===== src/rtl/fetch_unit_if.sv =====
// fetch_unit_if: instruction-memory read port plus the fetch->decode handoff
// signals of the fetch stage.
// master = fetch side, slave = memory/decode side.
interface fetch_unit_if #(
    parameter int unsigned WORD_SIZE = 16
) ();

    // Instruction memory read port
    logic                 i_readM;
    logic [WORD_SIZE-1:0] i_address;
    logic [WORD_SIZE-1:0] i_data;
    logic                 i_ready;

    // Fetch -> decode handoff
    logic                 id_ready;
    logic                 if_valid;
    logic [WORD_SIZE-1:0] if_inst;
    logic [WORD_SIZE-1:0] if_pc;

    modport master (
        output i_readM,
        output i_address,
        input  i_data,
        input  i_ready,
        input  id_ready,
        output if_valid,
        output if_inst,
        output if_pc
    );

    modport slave (
        input  i_readM,
        input  i_address,
        output i_data,
        output i_ready,
        output id_ready,
        input  if_valid,
        input  if_inst,
        input  if_pc
    );

endinterface


===== src/rtl/fetch_unit.sv =====
// fetch_unit: instruction fetch stage.
// - Issues one memory read at a time.
// - Hands instructions to decode through a single output slot.
// - Parks a response in a one-entry hold register while decode stalls.
// - Drops stale responses after a redirect.
// - Stops permanently on halt.
// Optional feature: define FETCH_CNT_EN to add the num_inst port, which counts
// handed-off instructions.
module fetch_unit #(
    parameter int unsigned          WORD_SIZE = 16,
    parameter logic [WORD_SIZE-1:0] RESET_PC  = '0
) (
    input  logic                 clk,
    input  logic                 reset_n,
    fetch_unit_if.master         bus,
    input  logic                 redirect,
    input  logic [WORD_SIZE-1:0] redirect_pc,
    input  logic                 halt,
    output logic                 is_halted
`ifdef FETCH_CNT_EN
    ,
    output logic [WORD_SIZE-1:0] num_inst
`endif
);

    localparam int unsigned  W   = WORD_SIZE;
    localparam logic [W-1:0] ONE = W'(1);

    typedef enum logic [1:0] {
        S_REQ  = 2'd0,
        S_HOLD = 2'd1,
        S_DROP = 2'd2,
        S_HALT = 2'd3
    } state_e;

    state_e       state_q,     state_d;
    logic [W-1:0] pc_q,        pc_d;
    logic [W-1:0] req_addr_q,  req_addr_d;
    logic [W-1:0] hold_q,      hold_d;
    logic [W-1:0] if_inst_q,   if_inst_d;
    logic [W-1:0] if_pc_q,     if_pc_d;
    logic         if_valid_q,  if_valid_d;
    logic         halted_q,    halted_d;
    logic         readm_q,     readm_d;
    logic         is_halted_q, is_halted_d;

    logic         handoff;
    logic         slot_free;
    logic [W-1:0] pc_inc;

    // State register
    always_ff @(posedge clk) begin
        if (!reset_n) begin
            state_q <= S_REQ;
        end else begin
            state_q <= state_d;
        end
    end

    // Next-state and datapath decisions
    always_comb begin
        state_d     = state_q;
        pc_d        = pc_q;
        req_addr_d  = req_addr_q;
        hold_d      = hold_q;
        if_inst_d   = if_inst_q;
        if_pc_d     = if_pc_q;
        if_valid_d  = if_valid_q;
        halted_d    = halted_q;
        readm_d     = 1'b0;
        is_halted_d = 1'b0;

        pc_inc    = pc_q + ONE;
        handoff   = if_valid_q & bus.id_ready;
        slot_free = ~if_valid_q | handoff;

        // A consumed instruction empties the slot unless something refills it below
        if (handoff) begin
            if_valid_d = 1'b0;
        end

        unique case (state_q)
            S_REQ: begin
                if (halt) begin
                    // Halt wins over redirect; an in-flight read must still be drained
                    halted_d   = 1'b1;
                    if_valid_d = 1'b0;
                    state_d    = bus.i_ready ? S_HALT : S_DROP;
                end else if (redirect) begin
                    if_valid_d = 1'b0;
                    hold_d     = '0;
                    pc_d       = redirect_pc;
                    if (bus.i_ready) begin
                        // Response belongs to the old path: discard and reissue
                        req_addr_d = redirect_pc;
                    end else begin
                        state_d = S_DROP;
                    end
                end else if (bus.i_ready) begin
                    pc_d = pc_inc;
                    if (slot_free) begin
                        if_inst_d  = bus.i_data;
                        if_pc_d    = pc_inc;
                        if_valid_d = 1'b1;
                        req_addr_d = pc_inc;
                    end else begin
                        hold_d  = bus.i_data;
                        state_d = S_HOLD;
                    end
                end
            end

            S_HOLD: begin
                if (halt) begin
                    halted_d   = 1'b1;
                    if_valid_d = 1'b0;
                    state_d    = S_HALT;
                end else if (redirect) begin
                    if_valid_d = 1'b0;
                    hold_d     = '0;
                    pc_d       = redirect_pc;
                    req_addr_d = redirect_pc;
                    state_d    = S_REQ;
                end else if (slot_free) begin
                    // pc already points past the held instruction
                    if_inst_d  = hold_q;
                    if_pc_d    = pc_q;
                    if_valid_d = 1'b1;
                    req_addr_d = pc_q;
                    state_d    = S_REQ;
                end
            end

            S_DROP: begin
                if (halt) begin
                    halted_d   = 1'b1;
                    if_valid_d = 1'b0;
                end else if (redirect && !halted_q) begin
                    // Latest redirect target wins; the outstanding read is still drained
                    if_valid_d = 1'b0;
                    hold_d     = '0;
                    pc_d       = redirect_pc;
                end
                if (bus.i_ready) begin
                    if (halted_d) begin
                        state_d = S_HALT;
                    end else begin
                        req_addr_d = pc_d;
                        state_d    = S_REQ;
                    end
                end
            end

            S_HALT: begin
                if_valid_d = 1'b0;
            end

            default: begin
                state_d = S_REQ;
            end
        endcase

        readm_d     = (state_d == S_REQ) || (state_d == S_DROP);
        is_halted_d = (state_d == S_HALT);
    end

    // Datapath and registered outputs
    always_ff @(posedge clk) begin
        if (!reset_n) begin
            pc_q        <= RESET_PC;
            req_addr_q  <= RESET_PC;
            hold_q      <= '0;
            if_inst_q   <= '0;
            if_pc_q     <= '0;
            if_valid_q  <= 1'b0;
            halted_q    <= 1'b0;
            readm_q     <= 1'b1;
            is_halted_q <= 1'b0;
        end else begin
            pc_q        <= pc_d;
            req_addr_q  <= req_addr_d;
            hold_q      <= hold_d;
            if_inst_q   <= if_inst_d;
            if_pc_q     <= if_pc_d;
            if_valid_q  <= if_valid_d;
            halted_q    <= halted_d;
            readm_q     <= readm_d;
            is_halted_q <= is_halted_d;
        end
    end

    assign bus.i_readM   = readm_q;
    assign bus.i_address = req_addr_q;
    assign bus.if_valid  = if_valid_q;
    assign bus.if_inst   = if_inst_q;
    assign bus.if_pc     = if_pc_q;
    assign is_halted     = is_halted_q;

`ifdef FETCH_CNT_EN
    logic [W-1:0] cnt_q, cnt_d;

    // Handed-off instruction count, independent of redirect/halt
    always_comb begin
        cnt_d = cnt_q;
        if (handoff) begin
            cnt_d = cnt_q + ONE;
        end
    end

    // Counter register
    always_ff @(posedge clk) begin
        if (!reset_n) begin
            cnt_q <= '0;
        end else begin
            cnt_q <= cnt_d;
        end
    end

    assign num_inst = cnt_q;
`endif

endmodule


===== src/flat_wrapper.sv =====
// flat-port wrapper written by rule: the top's interface ports become plain ports
module fetch_unit_flat 
#(
    parameter int unsigned          WORD_SIZE = 16,
    parameter logic [WORD_SIZE-1:0] RESET_PC  = '0
)
  (clk, reset_n, redirect, redirect_pc, halt, is_halted, bus_i_readM, bus_i_address, bus_i_data, bus_i_ready, bus_id_ready, bus_if_valid, bus_if_inst, bus_if_pc);
  fetch_unit_if #(.WORD_SIZE(WORD_SIZE)) bus_i ();
  input  logic clk;
  input  logic reset_n;
  input  logic redirect;
  input  logic [WORD_SIZE-1:0] redirect_pc;
  input  logic halt;
  output logic is_halted;
  output wire logic [$bits(bus_i.i_readM)-1:0] bus_i_readM;
  output wire logic [$bits(bus_i.i_address)-1:0] bus_i_address;
  input wire logic [$bits(bus_i.i_data)-1:0] bus_i_data;
  input wire logic [$bits(bus_i.i_ready)-1:0] bus_i_ready;
  input wire logic [$bits(bus_i.id_ready)-1:0] bus_id_ready;
  output wire logic [$bits(bus_i.if_valid)-1:0] bus_if_valid;
  output wire logic [$bits(bus_i.if_inst)-1:0] bus_if_inst;
  output wire logic [$bits(bus_i.if_pc)-1:0] bus_if_pc;
  assign bus_i_readM = bus_i.i_readM;
  assign bus_i_address = bus_i.i_address;
  assign bus_i.i_data = bus_i_data;
  assign bus_i.i_ready = bus_i_ready;
  assign bus_i.id_ready = bus_id_ready;
  assign bus_if_valid = bus_i.if_valid;
  assign bus_if_inst = bus_i.if_inst;
  assign bus_if_pc = bus_i.if_pc;
  fetch_unit #(.WORD_SIZE(WORD_SIZE), .RESET_PC(RESET_PC)) u_core (.clk(clk), .reset_n(reset_n), .bus(bus_i), .redirect(redirect), .redirect_pc(redirect_pc), .halt(halt), .is_halted(is_halted));
endmodule

===== config.mk =====
export PLATFORM = asap7
export DESIGN_NAME = fetch_unit_flat
export DESIGN_NICKNAME = d
export VERILOG_FILES = /design/src/rtl/fetch_unit_if.sv /design/src/rtl/fetch_unit.sv /design/src/flat_wrapper.sv
export SDC_FILE = /design/constraint.sdc
export NUM_CORES = 1
export LEC_CHECK = 0
export BUFFER_PORTS_ARGS = -buffer_cell BUFx2_ASAP7_75t_R
export CORE_MARGIN = 0.75
export CORE_UTILIZATION = 63
export CORNER = BC
export CTS_CLUSTER_DIAMETER = 50
export DETAILED_ROUTE_END_ITERATION = 7
export PLACE_DENSITY = 0.88
export SLEW_MARGIN = 40
export SYNTH_ARGS = -nofsm -noshare
export SYNTH_HDL_FRONTEND = slang
export SYNTH_SLANG_ARGS = --single-unit

===== constraint.sdc =====
# times in ps, capacitances in fF
create_clock -name clk -period 680 [get_ports clk]
set_clock_uncertainty 10 [all_clocks]
set_input_delay 68 -clock clk [delete_from_list [all_inputs] [get_ports clk]]
set_output_delay 68 -clock clk [all_outputs]
set_load 2 [all_outputs]

### After elaboration in Yosys (flattened, before gate mapping)

Index checks and enable logic that the tools add are counted.

* output and inout port bits: 51
* register bits after elaboration: 86

* multiplexer cells: 66
* reductions and logical operators: 13
* $add $sub $neg: 1
* eq/ne operators: 21
* bitwise logic cells: 3

Operators with widths (count)
* two-way mux 16 bit: 36
* one-hot mux 16 bit (3 select lines): 3
* one-hot mux 16 bit (2 select lines): 2
* AND reduction 8 bit: 3
* two-way mux 2 bit: 10
* inequality test 2 bit, second input constant: 9
* adder 16 x 1 -> 16 bit, second input constant: 1
* two-way mux 1 bit: 12
* == test 2 bit, second input constant: 4
* inequality test 2 x 1 -> 1 bit, second input constant: 3
* inequality test 3 x 2 -> 1 bit, second input constant: 2
* inequality test 3 bit, second input constant: 2
* one-hot mux 2 bit (3 select lines): 1
* AND reduction 5 bit: 1
* logical NOT 2 bit: 2
* one-hot mux 1 bit (4 select lines): 1
* nonzero test 2 bit: 2
* nonzero test 3 bit: 1
* == test 2 x 1 -> 1 bit, second input constant: 1
* one-hot mux 1 bit (2 select lines): 1
* OR reduction 2 bit: 1
* AND 1 bit: 1
* logical AND 1 bit: 1
* logical NOT 1 bit: 1
* other kinds (3): 3

### Logic depth before layout (Yosys ltp)

Gate-level depths: netlist of run 1.

* depth after elaboration: 9
* mapped depth: 9

### Least setup slack after synthesis of run 1

No wires, ideal clock.

* kind: in2reg
* start point: in halt
* end point: reg u_core.hold_q[10]
* path buffers: 4
* setup slack: 426.9 ps
* stages: 9
* library setup time: 15.1 ps
* data arrival time: 228.1 ps
* cells stage by stage: BUFx2 > INVx1 > BUFx3 > AO21x1 > AOI22x1 > BUFx2 > BUFx2 > OA21x2 > OA21x2

* cells in the longest elaborated chain, start to end: 2

RTL lines
* from (decl): RTL line flat_wrapper.sv:13 `input logic halt;`
* inequality test 2 bit (no line)
* AND reduction 8 bit (no line) (*)
* to (signal assigned): RTL line fetch_unit.sv:182 `hold_q <= hold_d;`
* to (decl): RTL line fetch_unit.sv:39 `logic [W-1:0] hold_q, hold_d;`

Every way passes the cells marked *; elsewhere a longest branch is shown, timed or not.
A chain may end at the register's enable or synchronous reset.

### Final worst setup path of run 1

* start point: in redirect
* end point: reg u_core.req_addr_q[6] (netlist: u_core.bus.i_address[6])

* cells in the longest elaborated chain, start to end: 6

RTL lines
* from (decl): RTL line flat_wrapper.sv:11 `input logic redirect;`
* logical AND 1 bit: RTL line fetch_unit.sv:138 `end else if (redirect && !halted_q) begin`
* two-way mux 16 bit: RTL line fetch_unit.sv:138
* two-way mux 16 bit: RTL line fetch_unit.sv:135 `if (halt) begin`
* two-way mux 16 bit: RTL line fetch_unit.sv:145 `if (halted_d) begin`
* two-way mux 16 bit: RTL line fetch_unit.sv:144 `if (bus.i_ready) begin`
* one-hot mux 16 bit (3 select lines): RTL line fetch_unit.sv:82 `unique case (state_q)`
* to (signal assigned): RTL line fetch_unit.sv:181 `req_addr_q <= req_addr_d;`
* to (decl): RTL line fetch_unit.sv:38 `logic [W-1:0] req_addr_q, req_addr_d;`

Parallel ways exist; a longest one is shown, timed or not. The select of a mux whose other input is x is not followed.

==> qor.csv, run 1 <==
metric,value,unit
status,completed,
Netlist cell types,37,
Psw,0.000157,W
synthesized instance count,645,
clk sinks,86,
cell mode on critical path,AO221x1,
CTS Root Cell,BUFx4,
Avg Synthesized Cell Area,0.120,um2
fin nets,727,
DRC Markers,0,
FP Rows,40,
hpwl dp,1110,um
number of DRC markers in iteration 0,260,
CTS tree,built,
die width,12.6,um
Worst Setup SP,redirect,
routed length per instance,2.09,um
total CTS buffers,9,
Synth async-reset ratio,0,%
CP max-delay cell,INVx1,
Hold Crit Depth,1,
arrival time at the worst endpoint,383,ps
"Hold Vio Cnt, Final",0,
R2R setup slack,375,ps
total power,0.000487,W
Int Pwr,0.000330,W
worst-path maximum fanout,33,
part of the Yosys area used for sequential elements,32.3,%
Hold Startpoint,u_core.bus.if_inst[2],
largest net degree at the start of global routing,70,
max_cap viols,0,
DRT Pass-1 Iters,4,
Die H,12.6,um
M2 wire length,592,um
Synth-to-Final Area Change,8.20,%
worst path required time,716,ps
I/O pin count,89,
CP cell instances,BUFx2 > INVx1 > AND2x2 > AO221x1 > BUFx6f > AO221x1 > OA211x2,
final setup fails,0,
CP Launch Type,input port,
setup tns final,0,ps
via density per instance,7.87,
antenna-violating nets left,0,
via count,6091,
Slew headroom,42.5,%
final wirelength,1620,um
most frequent cells in the layout,"90 x INVx1, 88 x BUFx2, 86 x DFFHQNx1",
proportion of power drawn by the clock network,25.9,%
Placer Congestion,0.598,
vias in the first global route,5655,
Worst setup EP type,register,
Bufs and invs on worst path,3,
Crit Path Class,input port to register,
hold crit path type,register to register,
total grt overflow,0,
synthesis-stage register bit count,86,
crit-path leading delay family,buffers and inverters,
Sw Ratio,32.2,%
port buffer count,88,
Reg2Reg Launch Point,u_core.state_q[1],
post-CTS setup buffers,0,
"CTS clk-pin slew, worst paths",21,ps
Max stage delay on crit path,80,ps
# fillers,626,
fin crit share,51.1,%
reg2reg path depth,6,
Synth Net Count,683,
reg2reg end,u_core.pc_q[5],
YS warnings,1,
first-pass GRT wire length,2620,um
GRT Overall Usage,12.3,%
Slew @ Worst Pin,184,ps
Reg power frac,46.4,%
PostCTS Resize Cnt,0,
die area,159,um2
"IR drop worst, VDD",0.00297,V
core area,120,um2
most common flop cell mapped by yosys,DFFHQNx1,
M3 layer wire length in the routed design,804,um
combinational share of power,27.6,%
DR WL M4,171,um
RSZ-0062 raised after global routing,no,
Clock Path Buffers,2,
worst hold endpoint,u_core.bus.if_inst[2],
count of final max-slew check failures,0,
crit path time final,348,ps
fmax,2.88,GHz
Power Dens Cells,5800,mW/mm2
Starting Density,64.8,%
"Cell Area, Synth",77.5,um2
CTS H-Tree Depth,3,
"most common cell after layout, fill and taps aside",INVx1,
CTS Hold Bufs,0,
CP Depth,7,
"Clk Latency, worst-skew pair",49,ps
Lkg Pwr,51.8,nW
fraction of layout cells with a size suffix above 1,39.5,%
Ant. Diodes,0,
per-stage QoR:
step | utilization [%] | area [um2] | setup slack, ps | std cells | hold slack [ps]
6_report | 70.2 | 83.9 | 332 | 774 | 30.8
3_5_place_dp | 68.7 | 82.1 | 292 | 758 | 30.1
4_1_cts | 70.2 | 83.9 | 350 | 774 | 30.7
5_1_grt | 70.2 | 83.9 | 333 | 774 | 31.6
2_1_floorplan | - | 77.5 | 427 | 645 | 29.0
3_3_place_gp | 68.4 | 81.8 | 257 | 756 | 30.2
cell type report:
cell class / count / area (um2) / area share, %
multi-input combinational: 409 / 43.8 / 52.2
clock inverter: 3 / 0.292 / 0.348
sequential: 86 / 25.1 / 29.9
tap: 80 / 2.33 / 2.78
clock buffer: 13 / 1.50 / 1.79
inverter: 91 / 3.99 / 4.76
timing repair buffer: 92 / 6.88 / 8.20
sequential cells by signal, indices dropped and copies added (netlist names):
signal and count:
u_core.bus.if_valid 1, u_core.state_q 2, u_core.pc_q 16, u_core.bus.i_address 16, u_core.bus.if_inst 16, u_core.bus.if_pc 16
u_core.bus.i_readM 1, u_core.halted_q 1, u_core.is_halted 1, u_core.hold_q 16
worst max path at each step:
stage	endpoint	slack, ps
after global placement	u_core.bus.i_address[15]	257
after floorplan	u_core.hold_q[10]	427
after global routing	u_core.bus.i_address[6]	333
after detailed placement	u_core.bus.i_address[6]	292
final	u_core.bus.i_address[6]	332
after CTS	u_core.bus.i_address[6]	350
synth_stat cells, types with 2 or more instances:
master / number / area [um2]
NOR2x1: 6 / 0.525
OA21x2: 50 / 5.10
OA31x2: 3 / 0.656
AOI211x1: 16 / 2.80
AO221x1: 15 / 2.19
OR2x2: 4 / 0.350
OR5x1: 3 / 0.350
DFFHQNx1: 86 / 25.1
BUFx3: 7 / 0.612
OR3x1: 13 / 1.14
AOI21x1: 3 / 0.350
XNOR2x2: 10 / 1.60
XNOR2x1: 4 / 0.700
AND4x1: 5 / 0.510
BUFx2: 48 / 3.50
AND3x1: 37 / 3.24
AO21x1: 54 / 4.72
OA211x2: 59 / 6.88
OAI21x1: 12 / 1.40
OR4x1: 8 / 0.816
NAND2x1: 57 / 4.99
AO32x1: 7 / 0.816
BUFx6f: 3 / 0.437
AND2x2: 31 / 2.71
AOI221x1: 2 / 0.408
OA22x2: 2 / 0.292
INVx1: 90 / 3.94
per-layer routing:
layer  GRT usage [%]  part of all wire [%]
M6                 0                     0
M7                 0                     0
M2              28.4                    37
M5              3.60                   3.2
M3              24.8                    50
M4              2.86                    11
kinds of logic after synthesis:
group / count (synthesis) / synth area share (%)
AO/OA/AOI/OAI: 228 / 34.2
XOR/XNOR: 14 / 2.97
buffers and inverters: 150 / 11.2
flip-flops: 86 / 32.3
AND/OR/NAND/NOR: 167 / 19.3
power by group through the flow:
stage | combinational (W) | clock [W] | sequential [W]
floorplan | 0.000119 | 0 | 0.000226
global placement | 0.000132 | 0 | 0.000233
detailed placement | 0.000133 | 0 | 0.000233
CTS | 0.000133 | 0.000126 | 0.000226
global route | 0.000140 | 0.000132 | 0.000227
finish | 0.000134 | 0.000126 | 0.000226
(Power assumes the default switching activity.)
==> run 2: changes to the inputs <==
- CORE_UTILIZATION: 63 -> 53
- PLACE_DENSITY: 0.88 -> 0.79
- clock period: 680 -> 280 ps (I/O delays scaled with it)
==> qor.csv, run 2 (same netlist as run 1, synthesis figures left out) <==
metric,value,unit,change
status,completed,,
vias in the first global route,5886,,+4.1%
RSZ-0062 raised after global routing,no,,
Die H,13.6,um,+8.0%
routed length per instance,2.09,um,-0.29%
Bufs and invs on worst path,2,,-1
CP Depth,6,,-1
crit-path leading delay family,simple AND/OR/NAND/NOR gates,,
most frequent cells in the layout,"106 x BUFx2, 90 x INVx1, 86 x DFFHQNx1",,
largest net degree at the start of global routing,39,,-44%
die width,13.6,um,+8.0%
I/O pin count,89,,unchanged
"Clk Latency, worst-skew pair",49,ps,about the same
CP max-delay cell,DFFHQNx1,,
via density per instance,7.71,,-2.0%
DRC Markers,0,,unchanged
CP cell instances,INVx1 > NAND2x1 > BUFx6f > NAND2x1 > OA211x2 > AOI211x1,,
count of final max-slew check failures,0,,unchanged
proportion of power drawn by the clock network,27.1,%,+1.2 points
hold crit path type,input port to register,,
combinational share of power,28.8,%,+1.2 points
PostCTS Resize Cnt,0,,unchanged
DRT Pass-1 Iters,4,,unchanged
Power Dens Cells,14000,mW/mm2,+140%
clk sinks,86,,unchanged
post-CTS setup buffers,0,,unchanged
crit path time final,244,ps,
Starting Density,54.2,%,-11 points
grt M2 use,25.6,%,-2.9 points
"Hold Vio Cnt, Final",0,,unchanged
Reg power frac,44.1,%,-2.3 points
Crit Path Class,register to register,,
final setup fails,0,,unchanged
Int Pwr,0.000839,W,+150%
total CTS buffers,9,,unchanged
cell mode on critical path,NAND2x1,,
number of DRC markers in iteration 0,153,,-41%
M3 Usage GRT,24.0,%,-0.85 points
CTS H-Tree Depth,3,,unchanged
Psw,0.000383,W,+140%
CTS tree,built,,
worst-path maximum fanout,17,,-48%
fin nets,761,,+4.7%
"CTS clk-pin slew, worst paths",20,ps,about the same
Reg area,25.1,um2,unchanged
Ant. Diodes,0,,unchanged
FP Rows,44,,+10%
Hold Crit Depth,3,,+2
Max stage delay on crit path,58,ps,-22 ps
core area,143,um2,+20%
Clock Path Buffers,2,,unchanged
antenna-violating nets left,0,,unchanged
arrival time at the worst endpoint,272,ps,-112 ps
reg2reg path depth,6,,unchanged
CTS Root Cell,BUFx4,,
via count,6287,,+3.2%
max_cap viols,0,,unchanged
"most common cell after layout, fill and taps aside",BUFx2,,
worst path required time,307,ps,-408 ps
Slew headroom,64.5,%,+22 points
CP Launch Type,register,,
fraction of layout cells with a size suffix above 1,42.1,%,+2.6 points
"IR drop worst, VDD",0.00463,V,+56%
Sw Ratio,31.4,%,-0.88 points
die area,185,um2,+17%
worst hold slack,2.83,ps,-28.0 ps
port buffer count,88,,unchanged
hpwl dp,1200,um,+8.2%
fin crit share,87.2,%,
Placer Congestion,0.550,,-8.0%
final wirelength,1700,um,+5.0%
first-pass GRT wire length,2700,um,+3.1%
setup tns final,0,ps,unchanged
Synth-to-Final Area Change,12.6,%,
Worst setup EP type,register,,
Slew @ Worst Pin,114,ps,-70.3 ps
total grt overflow,0,,unchanged
# fillers,750,,+20%
multi-input logic area,43.8,um2,about the same
GRT busiest layer,M2,,
fmax,4.09,GHz,
GR Util M4,2.38,%,-0.48 points
Lkg Pwr,54.8,nW,+5.8%
GRT Overall Usage,11.5,%,-0.80 points
-- run 2: cell types whose count changed in the layout (fill, tap and decap cells not counted) --
| cell | before | now |
|---|---|---|
| BUFx3 | 2 | 14 |
| OR4x2 | 2 | 1 |
| OR4x1 | 7 | 8 |
| BUFx24 | 0 | 1 |
| BUFx4f | 3 | 0 |
| BUFx6f | 2 | 7 |
| BUFx2 | 88 | 106 |
-- run 2: area by class of cell --
cell class | instances | share of cell area [%]
inverter | 91 | 4.58
timing repair buffer | 126 | 11.3
tap | 88 | 2.94
clock buffer | 12 | 1.90
sequential | 86 | 28.7
clock inverter | 3 | 0.334
multi-input combinational | 409 | 50.2
-- run 2: per-stage QoR --
stage	area [um2]	worst slack, ps	utilization, %	total power, W	instances
after floorplan	77.5	58.2	-	0.000839	645
after global placement	84.1	40.0	58.8	0.000897	783
after detailed placement	84.1	35.6	58.8	0.000901	783
after CTS	87.2	36.1	61.0	0.00122	814
after global routing	87.3	27.7	61.0	0.00125	815
final	87.3	35.7	61.0	0.00122	815
-- run 2: worst paths after layout --
path / end / slack, ps / start
setup reg to reg: u_core.bus.if_inst[7] / 36 / u_core.state_q[0]
hold / removal: u_core.pc_q[8] / 3 / redirect_pc[8]
setup / recovery: u_core.bus.if_inst[7] / 36 / u_core.state_q[0]
hold reg to reg: u_core.bus.if_inst[13] / 31 / u_core.bus.if_inst[13]
-- run 2: per-layer routing --
metal | part of all wire [%] | vias up | wire [um]
M1 | - | 2390 | -
M2 | 35 | 3322 | 596
M3 | 50 | 495 | 853
M4 | 11 | 80 | 192
M5 | 3.5 | 0 | 59
M6 | 0 | 0 | 0
M7 | 0 | - | 0
-- run 2: tightest hold or removal path, cell delays in order --
cell and delay [ps]:
BUFx2 11, AO21x1 14, OA211x2 21
-- run 2: power by group through the flow --
stage / logic, W / clock network, W / registers, W
after global placement: 0.000341 / 0 / 0.000556
after detailed placement: 0.000345 / 0 / 0.000556
after floorplan: 0.000289 / 0 / 0.000549
final: 0.000352 / 0.000331 / 0.000539
after global routing: 0.000366 / 0.000344 / 0.000540
after CTS: 0.000351 / 0.000332 / 0.000539
-- run 2: timing repair --
item | CTS | global route
endpoints found under the hold margin | 29 | 1
hold buffers | 16 | 1
endpoints found under the setup margin | 0 | 0
